===== config.mk =====
export PLATFORM = asap7
export DESIGN_NAME = pad_inserter_flat
export DESIGN_NICKNAME = d
export VERILOG_FILES = /design/src/rtl/pad_pkg.sv /design/src/rtl/pad_inserter_if.sv /design/src/rtl/stream_out_reg.sv /design/src/rtl/pad_inserter.sv /design/src/flat_wrapper.sv
export SDC_FILE = /design/constraint.sdc
export NUM_CORES = 1
export LEC_CHECK = 0
export BUFFER_PORTS_ARGS = -buffer_cell BUFx4_ASAP7_75t_R
export CORE_ASPECT_RATIO = 0.6
export CORE_MARGIN = 2
export CORE_UTILIZATION = 60
export CORNER = BC
export CTS_CLUSTER_SIZE = 16
export DETAILED_ROUTE_END_ITERATION = 7
export MAX_ROUTING_LAYER = M5
export PLACE_DENSITY = 0.95
export SLEW_MARGIN = 20
export SYNTH_ARGS = -nofsm -noshare
export SYNTH_HDL_FRONTEND = slang
export SYNTH_SLANG_ARGS = --single-unit

===== constraint.sdc =====
# times in ps, capacitances in fF
create_clock -name clk -period 500 [get_ports clk]
set_input_delay 50 -clock clk [delete_from_list [all_inputs] [get_ports clk]]
set_output_delay 50 -clock clk [all_outputs]
set_load 3 [all_outputs]

===== src/rtl/pad_pkg.sv =====
// Shared types for the zero-border inserter: geometry config and control states.
// Pure declarations; no logic lives here.
package pad_pkg;

    localparam int DATA_W = 64;
    localparam int DIM_W  = 16;

    typedef enum logic [1:0] {
        IDLE,
        PAD,
        PASS
    } state_t;

    // d counts 8-channel vector groups, so it is three bits narrower than the channel field
    typedef struct packed {
        logic [DIM_W-4:0] d;
        logic [DIM_W-1:0] w;
        logic [DIM_W-1:0] h;
    } cfg_t;

    function automatic logic cfg_legal(input cfg_t c);
        return (c.d != '0) && (c.w != '0) && (c.h != '0);
    endfunction

endpackage


===== src/rtl/pad_inserter_if.sv =====
// Valid/ready vector stream carrying one 8-channel group per beat.
// The master drives data/valid; the slave drives ready.
interface pad_inserter_if #(
    parameter int DATA_W = 64
);
    logic [DATA_W-1:0] data;
    logic              valid;
    logic              ready;

    modport master (output data, output valid, input ready);
    modport slave  (input data, input valid, output ready);
endinterface


===== src/rtl/stream_out_reg.sv =====
// Single-stage valid/ready output register; 1 cycle latency.
// Accepts a new beat whenever empty or draining; holds data stable while stalled.
module stream_out_reg #(
    parameter int DATA_W = 64
) (
    input  logic              clk,
    input  logic              rst_n,
    input  logic [DATA_W-1:0] load_dat,
    input  logic              load_vld,
    output logic              load_rdy,
    pad_inserter_if.master    m
);
    assign load_rdy = !m.valid || m.ready;

    always_ff @(posedge clk or negedge rst_n) begin
        if (!rst_n) begin
            m.valid <= 1'b0;
            m.data  <= '0;
        end else if (load_rdy) begin
            m.valid <= load_vld;
            if (load_vld) begin
                m.data <= load_dat;
            end
        end
    end

endmodule


===== src/rtl/pad_inserter.sv =====
// Wraps a raster feature map with a one-pixel zero border; 1 cycle input-to-output latency.
// Input is only accepted on interior positions while the output register can take a beat.
module pad_inserter #(
    parameter int DATA_W = pad_pkg::DATA_W,
    parameter int DIM_W  = pad_pkg::DIM_W
) (
    input  logic             clk,
    input  logic             rst_n,
    input  logic             start,
    input  logic [DIM_W-1:0] in_channels,
    input  logic [DIM_W-1:0] img_width,
    input  logic [DIM_W-1:0] img_height,
    pad_inserter_if.slave    s,
    pad_inserter_if.master   m,
    output logic             busy,
    output logic             done,
    output logic             cfg_err
);
    localparam logic [DIM_W-4:0] ONE_V = (DIM_W-3)'(1);
    localparam logic [DIM_W:0]   ONE_P = (DIM_W+1)'(1);

    pad_pkg::state_t state;
    pad_pkg::cfg_t   cfg_q, cfg_new, cfg_cur;

    logic [DIM_W-4:0] vec, vec_nxt;
    logic [DIM_W:0]   col, row, col_nxt, row_nxt, w_last, h_last;
    logic             last_vec, last_col, at_end, next_border;
    logic             last_pend, start_ok;
    logic             load_vld, load_rdy, emit;
    logic [DATA_W-1:0] load_dat;
    logic             unused_ch;

    assign unused_ch = ^in_channels[2:0];
    assign cfg_new   = '{d: in_channels[DIM_W-1:3], w: img_width, h: img_height};
    assign start_ok  = (state == pad_pkg::IDLE) && start && pad_pkg::cfg_legal(cfg_new);

    // The first border vector is emitted straight out of IDLE, so geometry must come from the live inputs there
    assign cfg_cur = (state == pad_pkg::IDLE) ? cfg_new : cfg_q;
    assign w_last  = {1'b0, cfg_cur.w} + ONE_P;
    assign h_last  = {1'b0, cfg_cur.h} + ONE_P;

    assign last_vec = (vec == cfg_cur.d - ONE_V);
    assign last_col = (col == w_last);
    assign at_end   = last_vec && last_col && (row == h_last);

    always_comb begin
        vec_nxt = vec + ONE_V;
        col_nxt = col;
        row_nxt = row;
        if (last_vec) begin
            vec_nxt = '0;
            col_nxt = last_col ? '0 : col + ONE_P;
            row_nxt = last_col ? row + ONE_P : row;
        end
    end

    assign next_border = (row_nxt == '0) || (row_nxt == h_last) ||
                         (col_nxt == '0) || (col_nxt == w_last);

    // State encodes whether the current position is border (PAD) or interior (PASS)
    assign load_vld = start_ok ||
                      ((state == pad_pkg::PAD) && !last_pend) ||
                      ((state == pad_pkg::PASS) && s.valid);
    assign load_dat = (state == pad_pkg::PASS) ? s.data : '0;
    assign emit     = load_vld && load_rdy;
    assign s.ready  = (state == pad_pkg::PASS) && load_rdy;
    assign busy     = (state != pad_pkg::IDLE);

    stream_out_reg #(.DATA_W(DATA_W)) u_out (
        .clk      (clk),
        .rst_n    (rst_n),
        .load_dat (load_dat),
        .load_vld (load_vld),
        .load_rdy (load_rdy),
        .m        (m)
    );

    always_ff @(posedge clk or negedge rst_n) begin
        if (!rst_n) begin
            state     <= pad_pkg::IDLE;
            cfg_q     <= '0;
            vec       <= '0;
            col       <= '0;
            row       <= '0;
            last_pend <= 1'b0;
            done      <= 1'b0;
            cfg_err   <= 1'b0;
        end else begin
            done    <= 1'b0;
            cfg_err <= (state == pad_pkg::IDLE) && start && !pad_pkg::cfg_legal(cfg_new);
            if (start_ok) begin
                cfg_q <= cfg_new;
            end
            if (emit) begin
                vec <= vec_nxt;
                col <= col_nxt;
                row <= row_nxt;
                if (at_end) begin
                    last_pend <= 1'b1;
                    state     <= pad_pkg::PAD;
                end else begin
                    state <= next_border ? pad_pkg::PAD : pad_pkg::PASS;
                end
            end else if (last_pend && m.valid && m.ready) begin
                state     <= pad_pkg::IDLE;
                last_pend <= 1'b0;
                done      <= 1'b1;
                vec       <= '0;
                col       <= '0;
                row       <= '0;
            end
        end
    end

endmodule


===== src/flat_wrapper.sv =====
// flat-port wrapper written by rule: the top's interface ports become plain ports
module pad_inserter_flat 
#(
    parameter int DATA_W = pad_pkg::DATA_W,
    parameter int DIM_W  = pad_pkg::DIM_W
)
  (clk, rst_n, start, in_channels, img_width, img_height, busy, done, cfg_err, s_data, s_valid, s_ready, m_data, m_valid, m_ready);
  pad_inserter_if #(.DATA_W(DATA_W)) s_i ();
  pad_inserter_if #(.DATA_W(DATA_W)) m_i ();
  input  logic clk;
  input  logic rst_n;
  input  logic start;
  input  logic [DIM_W-1:0] in_channels;
  input  logic [DIM_W-1:0] img_width;
  input  logic [DIM_W-1:0] img_height;
  output logic busy;
  output logic done;
  output logic cfg_err;
  input wire logic [$bits(s_i.data)-1:0] s_data;
  input wire logic [$bits(s_i.valid)-1:0] s_valid;
  output wire logic [$bits(s_i.ready)-1:0] s_ready;
  output wire logic [$bits(m_i.data)-1:0] m_data;
  output wire logic [$bits(m_i.valid)-1:0] m_valid;
  input wire logic [$bits(m_i.ready)-1:0] m_ready;
  assign s_i.data = s_data;
  assign s_i.valid = s_valid;
  assign s_ready = s_i.ready;
  assign m_data = m_i.data;
  assign m_valid = m_i.valid;
  assign m_i.ready = m_ready;
  pad_inserter #(.DATA_W(DATA_W), .DIM_W(DIM_W)) u_core (.clk(clk), .rst_n(rst_n), .start(start), .in_channels(in_channels), .img_width(img_width), .img_height(img_height), .s(s_i), .m(m_i), .busy(busy), .done(done), .cfg_err(cfg_err));
endmodule

# Word level (Yosys, flattened, before mapping)
# Index checks and enable logic that the tools add are counted.
# totals
register_bits,162
input_bits,117
elab_cells,79
# classes
addsub,6
n_eq_ne,8
muxes,21
reduce_logical,32
# op_table
op,n
two-way mux 17 bit,7
equality test 17 bit,4
two-way mux 64 bit,1
two-way mux 45 bit,1
two-way mux 13 bit,3
"adder 16 x 1 -> 17 bit, second input constant",2
"adder 17 x 1 -> 17 bit, second input constant",2
zero test 17 bit,2
nonzero test 16 bit,2
"adder 13 x 1 -> 13 bit, second input constant",1
equality test 13 bit,1
logical AND 1 bit,13
nonzero test 13 bit,1
"subtractor 13 x 1 -> 13 bit, second input constant",1
two-way mux 2 bit,4
logical OR 1 bit,6
two-way mux 1 bit,5
AND reduction 2 bit,2
nonzero test 2 bit,2
zero test 1 bit,3
"equality test 2 x 1 -> 1 bit, second input constant",1
"equality test 2 bit, second input constant",1
zero test 2 bit,1
"!= test 2 x 1 -> 1 bit, second input constant",1

# Depth between registers and ports, before layout
# Gate-level depths: netlist of run 1.
# depth
word_depth,13
depth_mapped,18
ltp_nobuf,14

# Cells and area by module
# A second synthesis of run 1 with hierarchy kept.
# hier_totals
cells_unflattened,1608
hier_area_um2,205.330
# modules_own_cells
mod,n_inst,cells_per_inst,area_per_inst_um2,seq_area_each_um2
pad_inserter,1,1318,160.832,36.771
stream_out_reg,1,290,44.498,24.640

# Worst setup path before layout of run 1
# Ideal clock, no wire load.
# synth_timing
path_type,reg-to-reg
start,register u_core.state[0]
end,register u_core.state[0]
setup_time_ps,14.7
arrival_ps,439.1
t_required_ps,485.3
path_slack_ps,46.1
stages_incl_launch_ff,16
n_path_buf,1
synth_period_minus_slack_ps,453.9
path_cell_list,DFFASRHQNx1 -> AND2x4 -> INVx2 -> BUFx6f -> OR3x1 -> AOI21x1 -> AND3x1 -> XNOR2x2 -> OR5x1 -> OR4x2 -> OR3x2 -> OR3x1 -> XOR2x2 -> AND4x1 -> AO31x2 -> OA31x2
# synth_between
elab_chain_len,13
word_cells_on_any_way,34
# synth_lines
element,line_no,rtl
start: declaration,pad_inserter.sv:22,pad_pkg::state_t state;
start signal: assignment,pad_inserter.sv:80,state <= pad_pkg::IDLE;
start signal: assignment,pad_inserter.sv:100,state <= pad_pkg::PAD;
start signal: assignment,pad_inserter.sv:102,state <= next_border ? pad_pkg::PAD : pad_pkg::PASS;
zero test 2 bit,"pad_inserter.sv:35, pad_inserter.sv:38",
two-way mux 45 bit,pad_inserter.sv:38,assign cfg_cur = (state == pad_pkg::IDLE) ? cfg_new : cfg_q;
adder 16 x 1 -> 17 bit,pad_inserter.sv:39,"assign w_last = {1'b0, cfg_cur.w} + ONE_P;"
equality test 17 bit,pad_inserter.sv:43,assign last_col = (col == w_last);
two-way mux 17 bit,pad_inserter.sv:53,row_nxt = last_col ? row + ONE_P : row;
two-way mux 17 bit,pad_inserter.sv:50,if (last_vec) begin
equality test 17 bit or zero test 17 bit (tied branches),pad_inserter.sv:57,assign next_border = (row_nxt == '0) || (row_nxt == h_last) ||
logical OR 1 bit (2 in series),pad_inserter.sv:57,
logical OR 1 bit,pad_inserter.sv:58,(col_nxt == '0) || (col_nxt == w_last);
two-way mux 2 bit,pad_inserter.sv:102,
two-way mux 2 bit,pad_inserter.sv:98,if (at_end) begin
two-way mux 2 bit,pad_inserter.sv:94,if (emit) begin
# Several ways; a longest one is shown, not always the timed one.
# A chain may end at the register's enable or synchronous reset.

# Worst setup path in the final report of run 1
# Ends and elaborated chain as after synthesis.

==> out/qor.csv, run 1 <==
metric,value,unit
fin_crit,496,ps
yosys_most_used_dff,DFFASRHQNx1,
fp-row-count,49,
status,"finished, final reports clean",
avgSynthCellArea,0.135,µm²
clock_latency,67,ps
synth-async-reset-ratio,100,%
maxCapViolations,0,
grt_usage,16.0,%
clk_pin_slew,11,ps
fp.dieArea,471,µm²
synth_cells,1379,
dp_slack,10.4,ps
drc,0,
fin_worst_skew,12.6,ps
ir_worst_vdd,6.01,mV
hold_viol,0,
final_common_cell,BUFx4,
num_vias,15300,
netlist_area,186,µm²
first_pass_iters,4,
multi_input_area,112,µm²
rsz0062_at_grt,false,
cp_data_required_time,548,ps
final_cell_mix,"BUFx4, DFFASRHQNx1, TIEHIx1, AO21x1, INVx1",
yosysWarnings,1,
nFillCells,1312,
ys_seq_area_share,33.0,%
power,0.00370,W
drt-total-wl,4910,µm
antenna_cells,0,
power.leakage,125,nW
setup_viol,0,
hp-class,in2reg,
crit_type,reg2reg,
tritoncts_num_sinks,162,
routed_via_density,8.44,
cts_buffers,17,
finalCritPeriodShare,99.2,%
cp-start-kind,register,
gp_congestion,0.728,
reg2reg_setup_slack,4,ps
drive_above_1_share,31.1,%
worstPathMaxFanout,13,
grt_max_degree,91,
yosysUniqueCellTypes,50,
drt_iter0_markers,508,
syn_to_final_growth,18.3,%
finalSetupTns,0,ps
die-width,26.7,µm
yosys_register_bits,162,
tightest_slew,196,ps
wl_per_cell,2.72,µm
cts_buffer_depth,2,
dp_hpwl,3710,µm
initial_core_util,62.1,%
antenna_left,0,
worst_ep_arrival_time,544,ps
setup_slack,4.18,ps
ioPinCount,186,
grt_overflow_total,0,
die_h,17.6,µm
final_nets,1813,
grt_pass1_vias,13100,
io_buffers,182,
clock.fmax,2.02,GHz
slew_viol_final,0,
ctsHtreeMaxLevel,4,
seq_area,61.4,µm²
cts_tree,built,
cts-root-buf,BUFx8,
maxSlewHeadroom,38.7,%
grt_pass1_wl,7310,µm
end_kind,register,
p_per_area,16800,nW/µm²
coreArea,299,µm²
where the power goes:
part           internal, W  switching (W)
registers         0.000503       0.000146
clock network     0.000359       0.000247
logic              0.00118        0.00127
total              0.00204        0.00167
sequential cells by signal, indices dropped and copies added (netlist names):
name	count
u_core.u_out.m.data	64
u_core.cfg_q	45
u_core.col	17
u_core.row	17
u_core.vec	13
u_core.state	2
u_core.cfg_err	1
u_core.done	1
u_core.last_pend	1
u_core.u_out.m.valid	1
routing by layer:
metal  vias up  track usage, %  routed length, µm
M6           0               -                  0
M3        1665            20.6               2040
M1        5329               -                  -
M2        8112            30.9               1690
M5           0            2.11                142
M7           -               -                  0
M4         144            7.10               1040
synth_stat cells (all sizes together) (41+ instances only):
cell | instances | area share [%]
AO21 | 151 | 7.1
OA21 | 41 | 2.3
AO22 | 68 | 4.8
INV | 133 | 3.1
AND2 | 43 | 2.1
AND3 | 74 | 3.6
NOR2 | 99 | 4.7
NAND2 | 57 | 2.7
DFFASRHQN | 162 | 33
OR3 | 49 | 2.3
XNOR2 | 99 | 8.6
BUF | 86 | 3.8
cells by family (layout without fill, tap and decap cells):
group	Yosys count	after routing	synth area share (%)
buffers and inverters	219	387	6.92
other	1	162	0.0235
xor gates and xnor gates	123	123	10.6
AOI/OAI and AO/OA	389	390	24.0
and+or+nand+nor	485	485	25.3
DFF	162	162	33.0
final cells by class:
cell class,instances,share of cell area [%]
Clock buffer,20,2.68
Clock inverter,12,1.16
Inverter,133,2.67
Multi-Input combinational cell,998,50.9
Sequential cell,162,27.9
Tap cell,98,1.30
Tie cell,162,3.22
Timing Repair Buffer,222,10.2
what timing repair did:
item / in CTS / in global routing
endpoints found under the hold margin: 1 / 2
hold buffers: 1 / 1
setup endpoints to repair: 0 / 2
setup buffers: 0 / 7
gates resized for setup: 0 / 7
path summary, 6_finish.rpt:
path / startpoint / to / cells past startpoint
setup / recovery: u_core.state[0]$_DFFE_PN0P_ / u_core.state[0]$_DFFE_PN0P_ / 16
max in group asynchronous: rst_n / u_core.u_out.m.data[7]$_DFFE_PN0P_ / 3
hold reg to reg: u_core.u_out.m.data[35]$_DFFE_PN0P_ / u_core.u_out.m.data[35]$_DFFE_PN0P_ / 2
hold / removal: img_width[3] / u_core.cfg_q[19]$_DFFE_PN0P_ / 2
setup reg to reg: u_core.state[0]$_DFFE_PN0P_ / u_core.state[0]$_DFFE_PN0P_ / 16
min in group asynchronous: rst_n / u_core.u_out.m.data[58]$_DFFE_PN0P_ / 2
critical path: stages, from the launching register on:
cell	delay [ps]
DFFASRHQNx1	55
AND2x4	28
INVx4	20
BUFx3	20
AND3x1	24
OA211x2	26
AND3x1	24
XNOR2x2	26
OR5x1	46
BUFx3	25
OR5x1	32
XNOR2x2	28
XOR2x2	27
AO32x1	21
AO21x1	15
AND5x1	31
OA31x2	20
through the flow:
stage          utilization, %  area (µm²)  hold WS (ps)  cells
6_report                 73.5         220          3.64   1807
5_1_grt                  73.5         220         0.298   1807
4_1_cts                  73.1         219         0.431   1798
3_5_place_dp             70.3         210          47.8   1765
3_3_place_gp             70.3         210          47.9   1765
2_1_floorplan               -         193          33.1   1540
No activity file was read; power rests on OpenSTA's default activity.
==> run 2, diff against run 1 <==
--- a/config.mk
+++ b/config.mk
@@ -7,8 +7,7 @@
 export LEC_CHECK = 0
 export BUFFER_PORTS_ARGS = -buffer_cell BUFx4_ASAP7_75t_R
 export CORE_ASPECT_RATIO = 0.6
-export CORE_MARGIN = 2
-export CORE_UTILIZATION = 60
+export CORE_UTILIZATION = 64
 export CORNER = BC
 export CTS_CLUSTER_SIZE = 16
 export DETAILED_ROUTE_END_ITERATION = 7
==> constraint.sdc (replaced) <==
# times in ps, capacitances in fF
create_clock -name clk -period 592 [get_ports clk]
set_input_delay 59.2 -clock clk [delete_from_list [all_inputs] [get_ports clk]]
set_output_delay 59.2 -clock clk [all_outputs]
set_load 3 [all_outputs]
==> run 2 against run 1 <==
Effect of this change: clock-buffer cell count fell by 2; largest power group unchanged; fmax fell by 11%; sequential power fell by 16%; combinational power fell by 18%; power fell by 18%; sequential share of layout area rose by 0.44 points.
==> out/qor.csv, run 2 (synthesis gave the netlist of run 1 again) <==
metric,value,unit,change
wl_per_cell,2.56,µm,was 2.72 µm
clock.fmax,1.80,GHz,was 2.02 GHz
finalCritPeriodShare,93.8,%,was 99.2%
cp-start-kind,register,,unchanged
slew_viol_final,0,,unchanged
die-width,24.0,µm,was 26.7 µm
grt_use_m4,6.65,%,was 7.10%
grt_max_degree,100,,was 91
grt_usage,19.5,%,was 16.0%
cts_tree,built,,unchanged
largest-register,u_core.u_out.m.data,,unchanged
ioPinCount,186,,unchanged
drt-total-wl,4550,µm,was 4910 µm
final_cell_mix,"BUFx4, DFFASRHQNx1, TIEHIx1, AO21x1, INVx1",,unchanged
p_int,0.00167,W,was 0.00204 W
tightest_slew,219,ps,was 196 ps
use_m3,25.2,%,was 20.6%
ctsHtreeMaxLevel,4,,unchanged
postCtsResizedCells,0,,unchanged
cts_buffer_depth,2,,unchanged
clock_latency,63,ps,was 67 ps
power_frac_clock,16.3,%,about the same
coreArea,285,µm²,was 299 µm²
finalSetupTns,0,ps,unchanged
hold_viol,0,,unchanged
power_frac_comb,65.8,%,was 66.1%
grt_overflow_total,0,,unchanged
rsz0062_at_grt,false,,unchanged
fp-row-count,48,,was 49
fp.dieArea,365,µm²,was 471 µm²
grt_pass1_vias,12700,,was 13.1k
p_per_area,14100,nW/µm²,was 16800 nW/µm²
crit_type,reg2reg,,unchanged
antenna_left,0,,unchanged
initial_core_util,65.3,%,was 62.1%
final_common_cell,BUFx4,,unchanged
syn_to_final_growth,16.4,%,was 18.3%
hp-class,in2reg,,unchanged
die_h,15.2,µm,was 17.6 µm
grt_pass1_wl,6940,µm,was 7310 µm
cp_data_required_time,640,ps,was 548 ps
io_buffers,182,,unchanged
gp_congestion,0.730,,was 0.728
cts-root-buf,BUFx8,,unchanged
power,0.00305,W,was 0.00370 W
worst_ep_arrival_time,604,ps,was 544 ps
ir_worst_vdd,5.68,mV,was 6.01 mV
final_nets,1781,,was 1813
grt_util_m2,39.9,%,was 30.9%
drc,0,,unchanged
gr-max-usage-layer,M2,,unchanged
routed_via_density,8.40,,was 8.44
whs_path_depth,2,,unchanged
maxSlewHeadroom,31.5,%,was 38.7%
drt_iter0_markers,518,,was 508
end_kind,register,,unchanged
drive_above_1_share,29.6,%,was 31.1%
status,"finished, final reports clean",,unchanged
dp_hpwl,3380,µm,was 3710 µm
switchingPower,0.00139,W,was 0.00167 W
largest_reg_flops,64,,unchanged
worstPathMaxFanout,50,,was 13
fin_worst_skew,6.60,ps,was 12.6 ps
clk_pin_slew,11,ps,about the same
antenna_cells,0,,unchanged
r2r_cells,14,,was 16
setup_viol,0,,unchanged
num_vias,14900,,was 15.3k
fin_crit,556,ps,was 496 ps
power.leakage,121,nW,was 125 nW
cts_buffers,17,,unchanged
top_regs,"u_core.u_out.m.data x64, u_core.cfg_q x45",,unchanged
cts_setup_buffers,0,,unchanged
maxCapViolations,0,,unchanged
swShare,45.4,%,was 45.0%
p_seq_share,17.9,%,was 17.5%
nFillCells,1322,,was 1312
tritoncts_num_sinks,162,,unchanged
cts_hold_buffers,0,,was 1
first_pass_iters,5,,was 4
## run 2: path summary, 6_finish.rpt
check | from | slack, ps | to
max | u_core.state[1]$_DFFE_PN0P_ | 36 | u_core.state[0]$_DFFE_PN0P_
min | start | 12 | u_core.cfg_err$_DFF_PN0_
max reg2reg | u_core.state[1]$_DFFE_PN0P_ | 36 | u_core.state[0]$_DFFE_PN0P_
min reg2reg | u_core.u_out.m.data[11]$_DFFE_PN0P_ | 49 | u_core.u_out.m.data[11]$_DFFE_PN0P_
max in group asynchronous | rst_n | 445 | u_core.cfg_q[32]$_DFFE_PN0P_
min in group asynchronous | rst_n | 25 | u_core.u_out.m.data[56]$_DFFE_PN0P_
## run 2: metrics by stage
step / worst slack, ps / instance area (µm²) / utilization, % / hold slack [ps] / std cells
2_1_floorplan: 138 / 193 / - / 42.3 / 1540
6_report: 36.4 / 216 / 76.0 / 12.2 / 1773
3_5_place_dp: 60.2 / 208 / 73.1 / 47.9 / 1741
3_3_place_gp: 59.2 / 208 / 73.1 / 47.9 / 1741
5_1_grt: 27.8 / 216 / 76.0 / 8.85 / 1773
4_1_cts: 56.5 / 216 / 76.0 / 10.2 / 1773
## run 2: power groups by stage
stage               registers (W)  logic [W]  clock network, W
global placement         0.000545    0.00194                 0
CTS                      0.000542    0.00198          0.000500
global route             0.000549    0.00207          0.000516
finish                   0.000545    0.00201          0.000498
detailed placement       0.000547    0.00197                 0
floorplan                0.000515    0.00182                 0
## run 2: worst max-delay path, cell delays in order, from the launching register on
cell,delay [ps]
DFFASRHQNx1,47
BUFx6f,23
AOI21x1,17
AO21x1,29
AOI21x1,47
AND3x1,35
XNOR2x2,26
OR5x1,64
OR4x2,53
OR3x2,38
OR3x1,30
XOR2x2,27
AND4x1,24
AO31x2,16
OA31x2,20
## run 2: layer usage
layer | share of wire, % | wire (µm)
M2 | 36 | 1640
M3 | 41 | 1880
M4 | 21 | 943
M5 | 1.9 | 88
M6 | 0 | 0
M7 | 0 | 0
## run 2: final cells by class
type,count,area (µm²),share of cell area [%]
clock inverter,14,2.77,1.28
tie,162,7.09,3.27
inverter,133,5.83,2.69
tap,96,2.80,1.29
clock buffer,18,5.38,2.49
timing repair buffer,191,19.6,9.05
multi-input combinational,997,112,51.6
sequential,162,61.4,28.4
==> run 3, diff against run 2 <==
--- a/config.mk
+++ b/config.mk
@@ -6,6 +6,7 @@
 export NUM_CORES = 1
 export LEC_CHECK = 0
 export BUFFER_PORTS_ARGS = -buffer_cell BUFx4_ASAP7_75t_R
+export CAP_MARGIN = 20
 export CORE_ASPECT_RATIO = 0.6
 export CORE_UTILIZATION = 64
 export CORNER = BC
@@ -13,6 +14,7 @@
 export DETAILED_ROUTE_END_ITERATION = 7
 export MAX_ROUTING_LAYER = M5
 export PLACE_DENSITY = 0.95
+export REMOVE_ABC_BUFFERS = 1
 export SLEW_MARGIN = 20
 export SYNTH_ARGS = -nofsm -noshare
 export SYNTH_HDL_FRONTEND = slang
==> run 3 against run 2 <==
Effect of this change: fmax decreased by 1.6%; critical path depth rose by 1; first-iteration DRC count increased by 6.4%; clock skew grew 1.1 ps; register-to-register slack got worse by 9 ps; sequential cell count did not move; global-route usage rose by 0.53 points; clock power rose by 2%; die area stayed put; sequential share of layout area is 0.13 points lower; combinational power hardly changed.
==> out/qor.csv, run 3 (synthesis gave the netlist of run 1 again) <==
metric,value,unit,change
worstPathMaxFanout,38,,was 50
largest-register,u_core.u_out.m.data,,unchanged
die_h,15.2,µm,unchanged
design_area,217,µm²,was 216 µm²
hold_viol,0,,unchanged
finalCritPeriodShare,95.4,%,was 93.8%
maxCapViolations,0,,unchanged
drc,0,,unchanged
initial_core_util,65.3,%,unchanged
coreArea,285,µm²,unchanged
die-width,24.0,µm,unchanged
cp-start-kind,register,,unchanged
drt-total-wl,4700,µm,was 4550 µm
end_kind,register,,unchanged
routed_via_density,8.46,,was 8.40
p_seq_share,17.7,%,was 17.9%
ir_worst_vdd,10.5,mV,was 5.68 mV
p_per_area,14100,nW/µm²,about the same
tritoncts_num_sinks,162,,unchanged
cp_data_required_time,639,ps,was 640 ps
io_buffers,182,,unchanged
grt_max_degree,102,,was 100
first_pass_iters,4,,was 5
final_nets,1784,,was 1781
power,0.00307,W,was 0.00305 W
postCtsResizedCells,0,,unchanged
maxSlewHeadroom,23.1,%,was 31.5%
antenna_cells,0,,unchanged
fin_crit,565,ps,was 556 ps
dp_hpwl,3470,µm,was 3380 µm
cts_buffers,17,,unchanged
grt_overflow_total,0,,unchanged
wl_m3,2110,µm,was 1880 µm
hold_ws,11.0,ps,was 12.2 ps
fp-row-count,48,,unchanged
crit_type,reg2reg,,unchanged
drive_above_1_share,29.7,%,was 29.6%
tightest_slew,246,ps,was 219 ps
final_cell_mix,"BUFx4, DFFASRHQNx1, TIEHIx1, AO21x1, INVx1",,unchanged
drt_iter0_markers,551,,was 518
wl_per_cell,2.65,µm,was 2.56 µm
clock.fmax,1.77,GHz,was 1.80 GHz
power_frac_comb,65.8,%,about the same
setup_viol,0,,unchanged
fp.dieArea,365,µm²,unchanged
place_area,209,µm²,was 208 µm²
power_frac_clock,16.5,%,was 16.3%
fin_worst_skew,7.70,ps,was 6.60 ps
num_vias,15000,,was 14.9k
power.leakage,122,nW,was 121 nW
rsz0062_at_grt,false,,unchanged
fin_util,76.3,%,was 76.0%
cts_tree,built,,unchanged
hp-class,in2reg,,unchanged
slew_viol_final,0,,unchanged
ioPinCount,186,,unchanged
status,"finished, final reports clean",,unchanged
worst_ep_arrival_time,612,ps,was 604 ps
wl_m4,891,µm,was 943 µm
gp_congestion,0.738,,was 0.730
antenna_left,0,,unchanged
switchingPower,0.00139,W,about the same
cts_hold_buffers,0,,unchanged
ctsHtreeMaxLevel,4,,unchanged
clock_latency,64,ps,was 63 ps
largest_reg_flops,64,,unchanged
grt_pass1_vias,13700,,was 12.7k
cts_setup_buffers,0,,unchanged
cts_buffer_depth,2,,unchanged
top_regs,"u_core.u_out.m.data x64, u_core.cfg_q x45",,unchanged
p_int,0.00168,W,was 0.00167 W
grt_usage,20.0,%,was 19.5%
final_common_cell,BUFx4,,unchanged
grt_pass1_wl,7160,µm,was 6940 µm
syn_to_final_growth,17.0,%,was 16.4%
swShare,45.4,%,about the same
clk_pin_slew,12,ps,was 11 ps
wl_m2,1410,µm,was 1640 µm
cts-root-buf,BUFx8,,unchanged
run 3: final cells by class:
class | count | area (µm²)
clock buffers | 18 | 5.48
clock inverters | 14 | 3.25
fillers | 1199 | 67.4
inverters | 133 | 5.83
multi-input cells | 997 | 112
flip-flops and latches | 162 | 61.4
well taps | 96 | 2.80
tie cells | 162 | 7.09
repair buffers | 194 | 20.0
run 3: per-layer routing:
layer | vias to the layer above | part of all wire (%) | track usage [%]
M5 | 0 | 5.9 | 5.27
M6 | 0 | 0 | -
M7 | - | 0 | -
M3 | 1662 | 45 | 28.8
M2 | 7839 | 30 | 35.3
M4 | 262 | 19 | 6.26
M1 | 5268 | - | -
run 3: power groups by stage:
stage	logic (W)	registers [W]	clock network [W]
floorplan	0.00169	0.000570	0
global placement	0.00194	0.000543	0
detailed placement	0.00198	0.000546	0
CTS	0.00199	0.000541	0.000507
global route	0.00208	0.000548	0.000523
finish	0.00202	0.000543	0.000506
run 3: critical path, cell delays in order, from the launching register on:
cell	delay [ps]
DFFASRHQNx1	47
BUFx6f	20
AND4x1	38
OA22x2	30
AND3x1	48
AND4x1	33
XOR2x2	31
XNOR2x2	27
AND5x2	45
NAND2x1	37
BUFx6f	31
NAND2x1	20
AND4x1	29
OR3x1	15
AND5x1	31
OA31x2	20
run 3: per-stage QoR:
step	TNS [ps]	worst slack (ps)	std cells
2_1_floorplan	-9728	-146	1454
3_3_place_gp	0	47.8	1744
3_5_place_dp	0	41.2	1744
4_1_cts	0	36.8	1776
5_1_grt	0	22.8	1776
6_report	0	27.5	1776
run 3: worst paths after layout:
check / start / endpoint / slack [ps] / cells after the start
min reg2reg: u_core.u_out.m.data[51]$_DFFE_PN0P_ / u_core.u_out.m.data[51]$_DFFE_PN0P_ / 48 / 2
min: start / u_core.cfg_err$_DFF_PN0_ / 11 / 2
max: u_core.state[0]$_DFFE_PN0P_ / u_core.state[0]$_DFFE_PN0P_ / 27 / 15
min in group asynchronous: rst_n / u_core.cfg_q[11]$_DFFE_PN0P_ / 28 / 1
max in group asynchronous: rst_n / u_core.cfg_q[37]$_DFFE_PN0P_ / 439 / 2
max reg2reg: u_core.state[0]$_DFFE_PN0P_ / u_core.state[0]$_DFFE_PN0P_ / 27 / 15
